File: src/rtl/mm_pkg.sv
// Shared constants for the move-request path: direction indices, FSM encoding
// and small direction helpers.
package mm_pkg;

    localparam logic [1:0] DIR_UP    = 2'd0;
    localparam logic [1:0] DIR_RIGHT = 2'd1;
    localparam logic [1:0] DIR_DOWN  = 2'd2;
    localparam logic [1:0] DIR_LEFT  = 2'd3;

    localparam logic [1:0] ST_IDLE   = 2'd0;
    localparam logic [1:0] ST_DELAY  = 2'd1;
    localparam logic [1:0] ST_REPEAT = 2'd2;

    // Highest-priority set bit of a press vector: up > right > down > left.
    function automatic logic [1:0] prio_dir(input logic [3:0] ev);
        logic [1:0] r;
        r = DIR_LEFT;
        if (ev[DIR_DOWN])  r = DIR_DOWN;
        if (ev[DIR_RIGHT]) r = DIR_RIGHT;
        if (ev[DIR_UP])    r = DIR_UP;
        return r;
    endfunction

    function automatic logic [3:0] dir_onehot(input logic [1:0] idx);
        return 4'b0001 << idx;
    endfunction

endpackage

File: src/rtl/debounce_bit.sv
// One button bit: 2-flop synchroniser followed by a consecutive-difference
// counter; the level flips after DB_CYCLES disagreeing cycles in a row.
module debounce_bit #(
    parameter int DB_CYCLES = 500000
) (
    input  logic clk_sys,
    input  logic rst,
    input  logic raw,
    output logic level
);

    localparam int CW = $clog2(DB_CYCLES + 1);

    logic [1:0]    sync_q, sync_d;
    logic          level_q, level_d;
    logic [CW-1:0] cnt_q, cnt_d;

    always_comb begin
        sync_d  = {sync_q[0], raw};
        level_d = level_q;
        cnt_d   = cnt_q;
        if (sync_q[1] == level_q) begin
            cnt_d = '0;
        end else if (cnt_q == CW'(DB_CYCLES - 1)) begin
            level_d = sync_q[1];
            cnt_d   = '0;
        end else begin
            cnt_d = cnt_q + CW'(1);
        end
    end

    always_ff @(posedge clk_sys or posedge rst) begin
        if (rst) begin
            sync_q  <= '0;
            level_q <= 1'b0;
            cnt_q   <= '0;
        end else begin
            sync_q  <= sync_d;
            level_q <= level_d;
            cnt_q   <= cnt_d;
        end
    end

    assign level = level_q;

endmodule

File: src/rtl/move_request_gen.sv
// Debounced four-button move request generator with press, delayed first
// repeat and periodic auto-repeat, handed out over a valid/ready slot.
module move_request_gen
    import mm_pkg::*;
#(
    parameter int DB_CYCLES     = 500000,
    parameter int REPEAT_DELAY  = 20000000,
    parameter int REPEAT_PERIOD = 7500000
) (
    input  logic       CLOCK_50,
    input  logic       reset,
    input  logic [3:0] btn_raw,
    input  logic       enable,
    input  logic       move_ready,
    output logic       move_valid,
    output logic [3:0] move_dir,
    output logic [3:0] held_dirs
);

    localparam int TMAX = (REPEAT_DELAY > REPEAT_PERIOD) ? REPEAT_DELAY : REPEAT_PERIOD;
    localparam int TW   = $clog2(TMAX + 1);

    logic [3:0]    held_w;
    logic [3:0]    held_prev_q, held_prev_d;
    logic [3:0]    press;
    logic [1:0]    state_q, state_d;
    logic [1:0]    dir_sel_q, dir_sel_d;
    logic [TW-1:0] timer_q, timer_d;
    logic          move_valid_q, move_valid_d;
    logic [3:0]    move_dir_q, move_dir_d;
    logic          issue;
    logic          accept;

    for (genvar i = 0; i < 4; i++) begin : g_db
        debounce_bit #(.DB_CYCLES(DB_CYCLES)) u_db (
            .clk_sys (CLOCK_50),
            .rst     (reset),
            .raw     (btn_raw[i]),
            .level   (held_w[i])
        );
    end

    assign press = held_w & ~held_prev_q;

    // A new press always wins over release or timer expiry of the current selection.
    always_comb begin
        held_prev_d = held_w;
        state_d     = state_q;
        dir_sel_d   = dir_sel_q;
        timer_d     = timer_q;
        issue       = 1'b0;
        if (!enable) begin
            state_d = ST_IDLE;
            timer_d = '0;
        end else if (|press) begin
            issue     = 1'b1;
            dir_sel_d = prio_dir(press);
            timer_d   = '0;
            state_d   = ST_DELAY;
        end else begin
            case (state_q)
                ST_DELAY, ST_REPEAT: begin
                    if (!held_w[dir_sel_q]) begin
                        state_d = ST_IDLE;
                        timer_d = '0;
                    end else if (state_q == ST_DELAY && timer_q == TW'(REPEAT_DELAY - 1)) begin
                        issue   = 1'b1;
                        timer_d = '0;
                        state_d = ST_REPEAT;
                    end else if (state_q == ST_REPEAT && timer_q == TW'(REPEAT_PERIOD - 1)) begin
                        issue   = 1'b1;
                        timer_d = '0;
                    end else begin
                        timer_d = timer_q + TW'(1);
                    end
                end
                default: begin
                    state_d = ST_IDLE;
                    timer_d = '0;
                end
            endcase
        end
    end

    // Single-entry output slot: an issue while still pending is simply lost.
    always_comb begin
        accept       = move_valid_q & move_ready;
        move_valid_d = move_valid_q;
        move_dir_d   = move_dir_q;
        if (!enable) begin
            move_valid_d = 1'b0;
        end else if (issue && (!move_valid_q || accept)) begin
            move_valid_d = 1'b1;
            move_dir_d   = dir_onehot(dir_sel_d);
        end else if (accept) begin
            move_valid_d = 1'b0;
        end
    end

    always_ff @(posedge CLOCK_50 or posedge reset) begin
        if (reset) begin
            held_prev_q  <= '0;
            state_q      <= ST_IDLE;
            dir_sel_q    <= DIR_UP;
            timer_q      <= '0;
            move_valid_q <= 1'b0;
            move_dir_q   <= '0;
        end else begin
            held_prev_q  <= held_prev_d;
            state_q      <= state_d;
            dir_sel_q    <= dir_sel_d;
            timer_q      <= timer_d;
            move_valid_q <= move_valid_d;
            move_dir_q   <= move_dir_d;
        end
    end

    assign move_valid = move_valid_q;
    assign move_dir   = move_dir_q;
    assign held_dirs  = held_w;

endmodule
File: config.mk
export PLATFORM = ihp-sg13g2
export DESIGN_NAME = move_request_gen
export DESIGN_NICKNAME = d
export VERILOG_FILES = /design/src/rtl/mm_pkg.sv /design/src/rtl/debounce_bit.sv /design/src/rtl/move_request_gen.sv
export SDC_FILE = /design/constraint.sdc
export NUM_CORES = 1
export LEC_CHECK = 0
export BUFFER_PORTS_ARGS = -buffer_cell sg13g2_buf_2
export CAP_MARGIN = 20
export CORE_MARGIN = 22
export CORE_UTILIZATION = 37
export CTS_BUF_LIST = sg13g2_buf_4 sg13g2_buf_8
export DETAILED_ROUTE_END_ITERATION = 8
export PLACE_DENSITY = 0.62
export SYNTH_ARGS = -nofsm -noshare
export SYNTH_HDL_FRONTEND = slang
export SYNTH_HIERARCHICAL = 1
export SYNTH_SLANG_ARGS = --single-unit
File: constraint.sdc
create_clock -name CLOCK_50 -period 1.7 [get_ports CLOCK_50]
set_input_delay 0.085 -clock CLOCK_50 [delete_from_list [all_inputs] [get_ports CLOCK_50]]
set_output_delay 0.085 -clock CLOCK_50 [all_outputs]
set_load 0.05 [all_outputs]
# Yosys cells after proc, flatten, opt, wreduce, memory -nomap -nowiden
# Index checks and enable logic that the tools add are counted.
word_totals:
  wordCells: 93
  output_inout_bits: 9
  in_bits: 8
  regBits: 126
classes:
  n_eq_ne: 14
  muxes: 35
  addsub: 5
  bitwise_logic: 7
  n_reduce_logical: 12
  shift: 1
  n_lt_le_gt_ge: 1
op_table:
  columns: ["operator", "n"]
  rows:
  - ["2-to-1 mux 19 bit", 8]
  - ["2-to-1 mux 25 bit", 6]
  - ["adder 19 x 1 -> 19 bit (second input constant)", 4]
  - ["equality test 19 bit (second input constant)", 4]
  - ["adder 25 x 1 -> 25 bit (second input constant)", 1]
  - ["equality test 25 x 23 -> 1 bit (second input constant)", 1]
  - ["equality test 25 bit (second input constant)", 1]
  - ["2-to-1 mux 2 bit", 9]
  - ["2-to-1 mux 1 bit", 11]
  - ["AND reduction 2 bit", 5]
  - ["inequality test 5 bit (second input constant)", 1]
  - ["AND 4 bit", 1]
  - ["equality test 1 bit", 4]
  - ["NOT 1 bit", 4]
  - ["NOT 4 bit", 1]
  - ["OR reduction 4 bit", 1]
  - ["<< shifter 1 x 2 -> 4 bit (first input constant)", 1]
  - ["logical AND 1 bit", 3]
  - ["< comparator 2 x 3 -> 1 bit (second input constant)", 1]
  - ["inequality test 3 x 1 -> 1 bit (second input constant)", 1]
  - ["binary-select mux 1 bit (select 2 bit)", 1]
  - ["equality test 2 x 1 -> 1 bit (second input constant)", 1]
  - ["equality test 2 bit (second input constant)", 1]
  - ["OR reduction 2 bit", 1]
  - ["3 further kinds", 3]

# Longest topological paths before layout
# Gate-level depths: netlist of the first run.
depth:
  word_depth: 11
  mapped_depth: 6
  mapped_depth_nobuf: 6

# Hierarchy
# Netlist of the first run, hierarchy kept.
modules_own_cells:
  columns: ["module", "cells_per_inst", "instances", "area_per_inst_um2", "seq_area_each_um2"]
  rows:
  - ["debounce_bit", 103, 4, 1921.4, 1077.8]
  - ["move_request_gen", 198, 1, 3508.9, 1861.6]

# Least setup slack after synthesis of the first run
# Ideal clock, no wire load.
synth_timing:
  path_kind: "register -> register"
  startpoint: "register g_db[1].u_db.level_q"
  endpoint: "register move_dir_q[0] (netlist: move_dir[0])"
  arrival_ns: 1.174
  t_required_ns: 1.577
  stages_incl_launch_ff: 6
  setup_slack_ns: 0.403
  n_path_buf: 0
  synth_period_minus_slack_ns: 1.297
  setup_ns: 0.123
  path_cell_list: "dfrbpq_1 -> mux2_1 -> a22oi_1 -> or3_1 -> o21ai_1 -> mux2_1"
synth_via:
  elab_chain_cells: 8
  word_cells_on_any_way: 15
  cone_classes: "shift (1); mux (10); bitwise (1); reduce/logical (3)"
synth_rtl:
  columns: ["item", "line", "source"]
  rows:
  - ["from (decl)", "debounce_bit.sv:15", "logic level_q, level_d;"]
  - ["from (signal assigned)", "debounce_bit.sv:39", "level_q <= level_d;"]
  - ["binary-select mux 1 bit (select 2 bit)", "move_request_gen.sv:63", "if (!held_w[dir_sel_q]) begin"]
  - ["2-to-1 mux 1 bit (implied by the code)", "move_request_gen.sv:63", null]
  - ["2-to-1 mux 1 bit", "move_request_gen.sv:63", null]
  - ["2-to-1 mux 1 bit", "move_request_gen.sv:61", "case (state_q)"]
  - ["2-to-1 mux 1 bit", "move_request_gen.sv:55", "end else if (|press) begin"]
  - ["2-to-1 mux 1 bit", "move_request_gen.sv:52", "if (!enable) begin"]
  - ["logical AND 1 bit", "move_request_gen.sv:92", "end else if (issue && (!move_valid_q || accept)) begin"]
  - ["AND reduction 2 bit (no line)", null, null]
  - ["to (signal assigned)", "move_request_gen.sv:114", "move_dir_q <= move_dir_d;"]
  - ["to (decl)", "move_request_gen.sv:30", "logic [3:0] move_dir_q, move_dir_d;"]
# Several ways; a longest one is shown, not always the timed one. The select of a mux whose other input is x is not followed.
# A chain may end at the register's enable or synchronous reset.

# Worst setup path after layout of the first run
layout_timing:
  startpoint: "register timer_q[15]"
  endpoint: "register move_dir_q[3] (netlist: move_dir[3])"
layout_via:
  elab_chain_cells: 10
  word_cells_on_any_way: 12
  cone_classes: "eq/ne (2); mux (6); reduce/logical (4)"
layout_rtl:
  columns: ["item", "line", "source"]
  rows:
  - ["from (decl)", "move_request_gen.sv:28", "logic [TW-1:0] timer_q, timer_d;"]
  - ["from (signal assigned)", "move_request_gen.sv:112", "timer_q <= timer_d;"]
  - ["equality test 25 x 23 -> 1 bit", "move_request_gen.sv:70", "end else if (state_q == ST_REPEAT && timer_q == TW'(REPEAT_PERIOD - 1)) begin"]
  - ["logical AND 1 bit", "move_request_gen.sv:70", null]
  - ["2-to-1 mux 1 bit", "move_request_gen.sv:70", null]
  - ["2-to-1 mux 1 bit *", "move_request_gen.sv:66", "end else if (state_q == ST_DELAY && timer_q == TW'(REPEAT_DELAY - 1)) begin"]
  - ["2-to-1 mux 1 bit *", "move_request_gen.sv:63", null]
  - ["2-to-1 mux 1 bit *", "move_request_gen.sv:61", null]
  - ["2-to-1 mux 1 bit *", "move_request_gen.sv:55", null]
  - ["2-to-1 mux 1 bit *", "move_request_gen.sv:52", null]
  - ["logical AND 1 bit *", "move_request_gen.sv:92", null]
  - ["AND reduction 2 bit (no line) *", null, null]
# Every way passes the cells marked *; elsewhere a longest branch is shown, timed or not.

==> impl_metrics.ini, run 1 <==
[floorplanning]
top_level_ports = 17
tap_cells = 0
die_width_um = 218
placementRows = 45
initial_cell_density_of_the_core_pct = 37.9
dieHeight_um = 218
die-area_um2 = 47500
fp.coreArea_um2 = 29600

[timing]
maxSlewViolCount = 0
report.final.hold_viol_count = 0
timing.final.crit_share_pct = 83.2
pins_over_their_fanout_limit = 1
finalSetupViolCount = 0
max_slew.worst_pin.slew_ns = 0.368
rsz0062_at_grt = no
maxClockFrequency_mhz = 707
setup_total_negative_slack_ns = 0
finalCriticalPeriod_ns = 1.41
setup_skew_ns = 0.00754
max-slew-margin-rel_pct = 85.3

[setup_path]
rrSetupSlack_ns = 0.29
required_ns = 1.88
critical_path.endpoint_type = register
worst_r2r_path_depth = 5
crit_fanout = 6
startpoint_kind_of_the_worst_setup_timing_path = register
crit_arrival_ns = 1.60
timing_worst_setup_path_type = reg2reg

[finish]
drive_above_1_share_pct = 11.0
mostFrequentLayoutCell = sg13g2_dfrbpq_1
nets = 705
antenna_cells = 0
area_added_between_synthesis_and_finish_pct = 12.8
multi_input_comb_area_um2 = 4690
layout.cells.most_common_list = sg13g2_dfrbpq_1 (126), sg13g2_nor2_1 (89), sg13g2_buf_8 (49)
seqCellArea_um2 = 6170
fill_cells = 1737

[global_routing]
antenna_found_initial = 0
first_global_vias = 4694
globalRoute.totalOverflow = 0
grt_pass1_wl_um = 27800
grt_usage_pct = 4.86
largest_net_degree_at_the_start_of_global_routing = 17

[detailed_routing]
ant_nets = 0
metal3_wirelength_um = 6980
routed_wirelength_um = 16800
iteration_0_drc_count_of_the_detailed_router = 180
metal4_wirelength_um = 348
route.detailed.drc = 0
metal2Wirelength_um = 9450
detailedRoute.firstPassIterationCount = 4
viasPerCell = 6.36
via_count = 4436
avgRoutedWirePerCell_um = 24.1

[synth]
syn_avg_cell_area_um2 = 18.4
synth.ff_latch_count = 126
syn-cell-area_um2 = 11200
yosysSeqAreaShare_pct = 55.1
number_of_standard_cells_after_synthesis = 610
synth_nets = 618
synth_ff_type = sg13g2_dfrbpq_1
yosys.cell_types.count = 32
synth.yosys.warnings = 7

[clock_network]
clk_pin_slew_ns = 0.02
cts.repair.resized = 0
clock_tree_from_tritoncts = done
clock_tree.buffer_depth = 3
cts.sinks = 126
root_buffer = sg13g2_buf_8
insertion_delay_ns = 0.30
number_of_h_tree_levels = 5
cts_inserted_buffers = 49

[placement]
dp.final_hpwl_um = 12100
placement.io_buffers = 16
gp_congestion = 0.473

[job]
drv.max_cap_violation_count = 0

[power_and_ir_drop]
peakVddDrop_v = 0.00899
total_leakage_power_nw = 1130
design_power_total_w = 0.00722
power_per_cell_area_nw_per_um2 = 572

[min_path]
min-delay-path-class = in2reg
timing.hold.worst_path_depth = 3

[run_status]
run_status = finished with violations
failed_checks = max-fanout violations
-- critical path, cell delays in order, from the launching register on --
cell and delay (ns):
sg13g2_dfrbpq_1 0.22, sg13g2_nor4_2 0.20, sg13g2_nand4_1 0.21, sg13g2_or3_1 0.19, sg13g2_o21ai_1 0.25, sg13g2_mux2_1 0.22
-- flip-flops by register name (all words and copies together), names as in the netlist --
| signal | cells |
|---|---|
| move_dir | 4 |
| g_db.u_db/sync_q | 8 |
| g_db.u_db/cnt_q | 76 |
| dir_sel_q | 2 |
| move_valid | 1 |
| held_prev_q | 4 |
| state_q | 2 |
| timer_q | 25 |
| g_db.u_db/level | 4 |
-- cells by family after synthesis --
logic type | Yosys count | share of synthesized area (%)
buffers and inverters | 43 | 2.98
AND/OR/NAND/NOR | 291 | 24.7
AO/OA/AOI/OAI | 61 | 5.15
multiplexers | 14 | 2.27
XOR/XNOR | 75 | 9.72
flip-flops | 126 | 55.1
-- worst paths after layout --
path	from	end
worst max-delay path	timer_q[15]	move_dir[3]
worst min-delay path	enable	state_q[0]
worst max register to register	timer_q[15]	move_dir[3]
worst min register to register	g_db[0].u_db/sync_q[0]	g_db[0].u_db/sync_q[1]
max in group asynchronous	reset	timer_q[24]
min in group asynchronous	reset	g_db[0].u_db/cnt_q[14]
-- routing by layer --
layer   global-route usage, %  share of wire [%]  vias to the layer above
Metal3                   7.31                 42                       47
Metal5                      0               0.11                        -
Metal1                      -                  -                     2393
Metal4                  0.149                2.1                        2
Metal2                   12.6                 56                     1994
-- stage by stage --
step | instance area, um2 | hold WS [ns] | setup WS [ns] | std cells | util (%)
CTS | 12600 | 0.00744 | 0.281 | 697 | 42.7
global route | 12600 | 0.000864 | 0.176 | 697 | 42.7
detailed placement | 11400 | 0.176 | 0.287 | 642 | 38.5
finish | 12600 | 0.0230 | 0.286 | 697 | 42.7
global placement | 11400 | 0.177 | 0.334 | 642 | 38.5
floorplan | 11200 | 0.117 | 0.403 | 610 | -
-- synth_stat cells (5+ instances only) --
| master | n | share of area (%) |
|---|---|---|
| sg13g2_dfrbpq_1 | 126 | 55 |
| sg13g2_buf_1 | 7 | 0.45 |
| sg13g2_nand4_1 | 30 | 2.9 |
| sg13g2_nor3_1 | 5 | 0.41 |
| sg13g2_a21oi_1 | 24 | 1.9 |
| sg13g2_mux2_1 | 14 | 2.3 |
| sg13g2_nand2b_1 | 14 | 1.1 |
| sg13g2_or3_1 | 18 | 2.0 |
| sg13g2_or4_1 | 5 | 0.65 |
| sg13g2_and4_1 | 14 | 1.8 |
| sg13g2_nand3_1 | 32 | 2.6 |
| sg13g2_or2_1 | 5 | 0.41 |
| sg13g2_nand2_1 | 30 | 1.9 |
| sg13g2_inv_1 | 28 | 1.4 |
| sg13g2_o21ai_1 | 29 | 2.4 |
| sg13g2_nor2b_1 | 11 | 0.89 |
| sg13g2_and2_1 | 12 | 0.97 |
| sg13g2_nor2_1 | 89 | 5.8 |
| sg13g2_xnor2_1 | 37 | 4.8 |
| sg13g2_a21o_1 | 5 | 0.57 |
| sg13g2_nor4_1 | 10 | 0.97 |
| sg13g2_xor2_1 | 38 | 4.9 |
-- where the power goes --
| part | switching (W) | internal [W] |
|---|---|---|
| clock network | 0.000950 | 0.00210 |
| registers | 0.0000180 | 0.00404 |
| logic | 0.0000705 | 0.0000350 |
-- what timing repair did --
action                                 4_1_cts  5_1_grt
endpoints found under the hold margin        4        0
setup buffers                                0        0
hold buffers                                 4        0
-- cell type report --
cell class,count,share of cell area [%]
timing repair buffer,51,3.51
clock inverter,2,0.0862
clock buffer,49,9.16
sequential,126,48.9
inverter,28,1.21
multi-input combinational,441,37.1
Note: power is estimated with default switching activity, not from simulation.
==> run 2, diff against run 1 <==
PLACE_DENSITY = 0.64   (was 0.62)
clock period = 1.3 ns   (was 1.7 ns; I/O delays follow)
==> run 2 against run 1 <==
- the run still ends with max-fanout violations unresolved
- sequential share of layout area decreased by 1.4 points
- design area is 2.9% higher
- sequential power is 31% higher
- sequential cell count unchanged
- die area unchanged
- cell count increased by 6.0%
- worst setup slack got worse by 0.25 ns
- combinational power up 42%
- global-route usage is 0.22 points higher
- first-iteration DRC count rose by 56%
- critical path depth grew 2
- maximum frequency rose by 12%
- largest power group unchanged
==> impl_metrics.ini, run 2 (synthesis results as in run 1) <==
[placement]
placement.io_buffers = 16
placed_cell_area_um2 = 11700
numPlacedInstances = 678
dp.final_hpwl_um = 12700
pre_cts_slack_ns = 0.0211
gp_congestion = 0.478

[clock_network]
clk_pin_slew_ns = 0.02
cts_inserted_buffers = 49
clock_tree.buffer_depth = 3
root_buffer = sg13g2_buf_8
insertion_delay_ns = 0.30
cts.sinks = 126
number_of_h_tree_levels = 5
clock_tree_from_tritoncts = done

[timing]
rsz0062_at_grt = yes
report.final.hold_viol_count = 0
postLayoutSetupSlackWorst_ns = 0.0347
maxSlewViolCount = 0
finalSetupViolCount = 0
timing.final.crit_share_pct = 97.3
worst_hold_slack_ns = 0.0648
setup_skew_ns = 0.00694
max_slew.worst_pin.slew_ns = 0.237
maxClockFrequency_mhz = 790
pins_over_their_fanout_limit = 1
finalCriticalPeriod_ns = 1.27
max-slew-margin-rel_pct = 90.5

[setup_path]
worst_r2r_path_depth = 7
worstPathCellList = and4_1, nand3_1, buf_2, buf_4, nor4_1, xnor2_1, nor2_1
timing_worst_setup_path_type = reg2reg
worst_path_max_delay_cell = sg13g2_dfrbpq_1
critPathTopFamily = simple AND/OR/NAND/NOR gates
critical_path.endpoint_type = register
required_ns = 1.48
rr_startpoint = timer_q[0]
crit_fanout = 8
crit_arrival_ns = 1.45
slowest_delay_ns = 0.24
number_of_buffers_and_inverters_on_the_critical_path = 2
rrSetupSlack_ns = 0.03
r2r_end = timer_q[16]
startpoint_kind_of_the_worst_setup_timing_path = register

[floorplanning]
fp.coreArea_um2 = 29600
die-area_um2 = 47500
placementRows = 45
die_width_um = 218
dieHeight_um = 218
tap_cells = 0
initial_cell_density_of_the_core_pct = 37.9
top_level_ports = 17

[power_and_ir_drop]
peakVddDrop_v = 0.00729
power_per_cell_area_nw_per_um2 = 730
total_leakage_power_nw = 1110

[detailed_routing]
routed_wirelength_um = 17600
metal3_wirelength_um = 7240
metal2Wirelength_um = 10100
iteration_0_drc_count_of_the_detailed_router = 280
route.detailed.drc = 0
detailedRoute.firstPassIterationCount = 4
ant_nets = 0
metal4_wirelength_um = 214
via_count = 4699
avgRoutedWirePerCell_um = 23.8
viasPerCell = 6.36

[global_routing]
largest_net_degree_at_the_start_of_global_routing = 17
grtUsagemetal2_pct = 13.5
first_global_vias = 4808
grt_pass1_wl_um = 29000
grt_usage_pct = 5.08
globalRoute.totalOverflow = 0
antenna_found_initial = 0
groute.layer.metal4.usage_pct = 0
global_route_hottest_layer = Metal2
grt_util_metal3_pct = 7.53

[finish]
antenna_cells = 0
seqCellArea_um2 = 6170
nets = 747
final_util_pct = 43.9
stdcell_count = 739
largest_register_ffs = 76
fill_cells = 1737
drive_above_1_share_pct = 12.0
largest_register = g_db.u_db/cnt_q
multi_input_comb_area_um2 = 4730
reg_top3 = g_db.u_db/cnt_q x76, timer_q x25, g_db.u_db/sync_q x8
postLayoutCellArea_um2 = 13000
layout.cells.most_common_list = sg13g2_dfrbpq_1 (125), sg13g2_nor2_1 (89), sg13g2_buf_1 (65)
mostFrequentLayoutCell = sg13g2_dfrbpq_1
area_added_between_synthesis_and_finish_pct = 16.0

[run_status]
failed_checks = max-fanout violations
run_status = finished with violations

[min_path]
min-delay-path-class = in2async

[job]
drv.max_cap_violation_count = 0
-- run 2: worst max-delay path by stage --
| stage | startpoint | end | cells after the start |
|---|---|---|---|
| floorplan | g_db[1].u_db/level | move_dir[0] | 5 |
| global placement | timer_q[19] | move_dir[0] | 6 |
| detailed placement | timer_q[19] | move_dir[3] | 6 |
| CTS | timer_q[19] | move_dir[3] | 6 |
| global route | timer_q[19] | move_dir[3] | 6 |
| finish | timer_q[0] | timer_q[16] | 7 |
-- run 2: cell type report --
cell class | instances | area share, %
clock buffers | 49 | 8.90
inverters | 28 | 1.17
multi-input cells | 441 | 36.4
repair buffers | 93 | 5.91
clock inverters | 2 | 0.0838
flip-flops and latches | 126 | 47.5
-- run 2: routing by layer --
layer	part of all wire, %	vias to the layer above
Metal1	-	2474
Metal2	57	2159
Metal3	41	63
Metal4	1.2	3
Metal5	0.034	-
-- run 2: repair_timing --
item | 4_1_cts | 5_1_grt
hold buffers | 5 | 0
hold endpoints to repair | 5 | 0
setup buffers | 0 | 5
endpoints found under the setup margin | 0 | 14
resized for setup | 0 | 7
-- run 2: stage by stage --
| stage | power [W] | setup TNS [ns] |
|---|---|---|
| floorplan | 0.00543 | 0 |
| global placement | 0.00548 | 0 |
| detailed placement | 0.00549 | 0 |
| CTS | 0.00953 | 0 |
| global route | 0.00974 | -0.0999 |
| finish | 0.00947 | 0 |
-- run 2: power by group --
part / internal, W / switching [W]
clock network: 0.00275 / 0.00126
logic: 0.0000536 / 0.0000964
registers: 0.00529 / 0.0000238
-- run 2: worst register-to-register path, stage delays in order (launching register included) --
cell             delay (ns)
sg13g2_dfrbpq_1        0.24
sg13g2_and4_1          0.19
sg13g2_nand3_1         0.09
sg13g2_buf_2           0.12
sg13g2_buf_4           0.11
sg13g2_nor4_1          0.21
sg13g2_xnor2_1         0.15
sg13g2_nor2_1          0.05
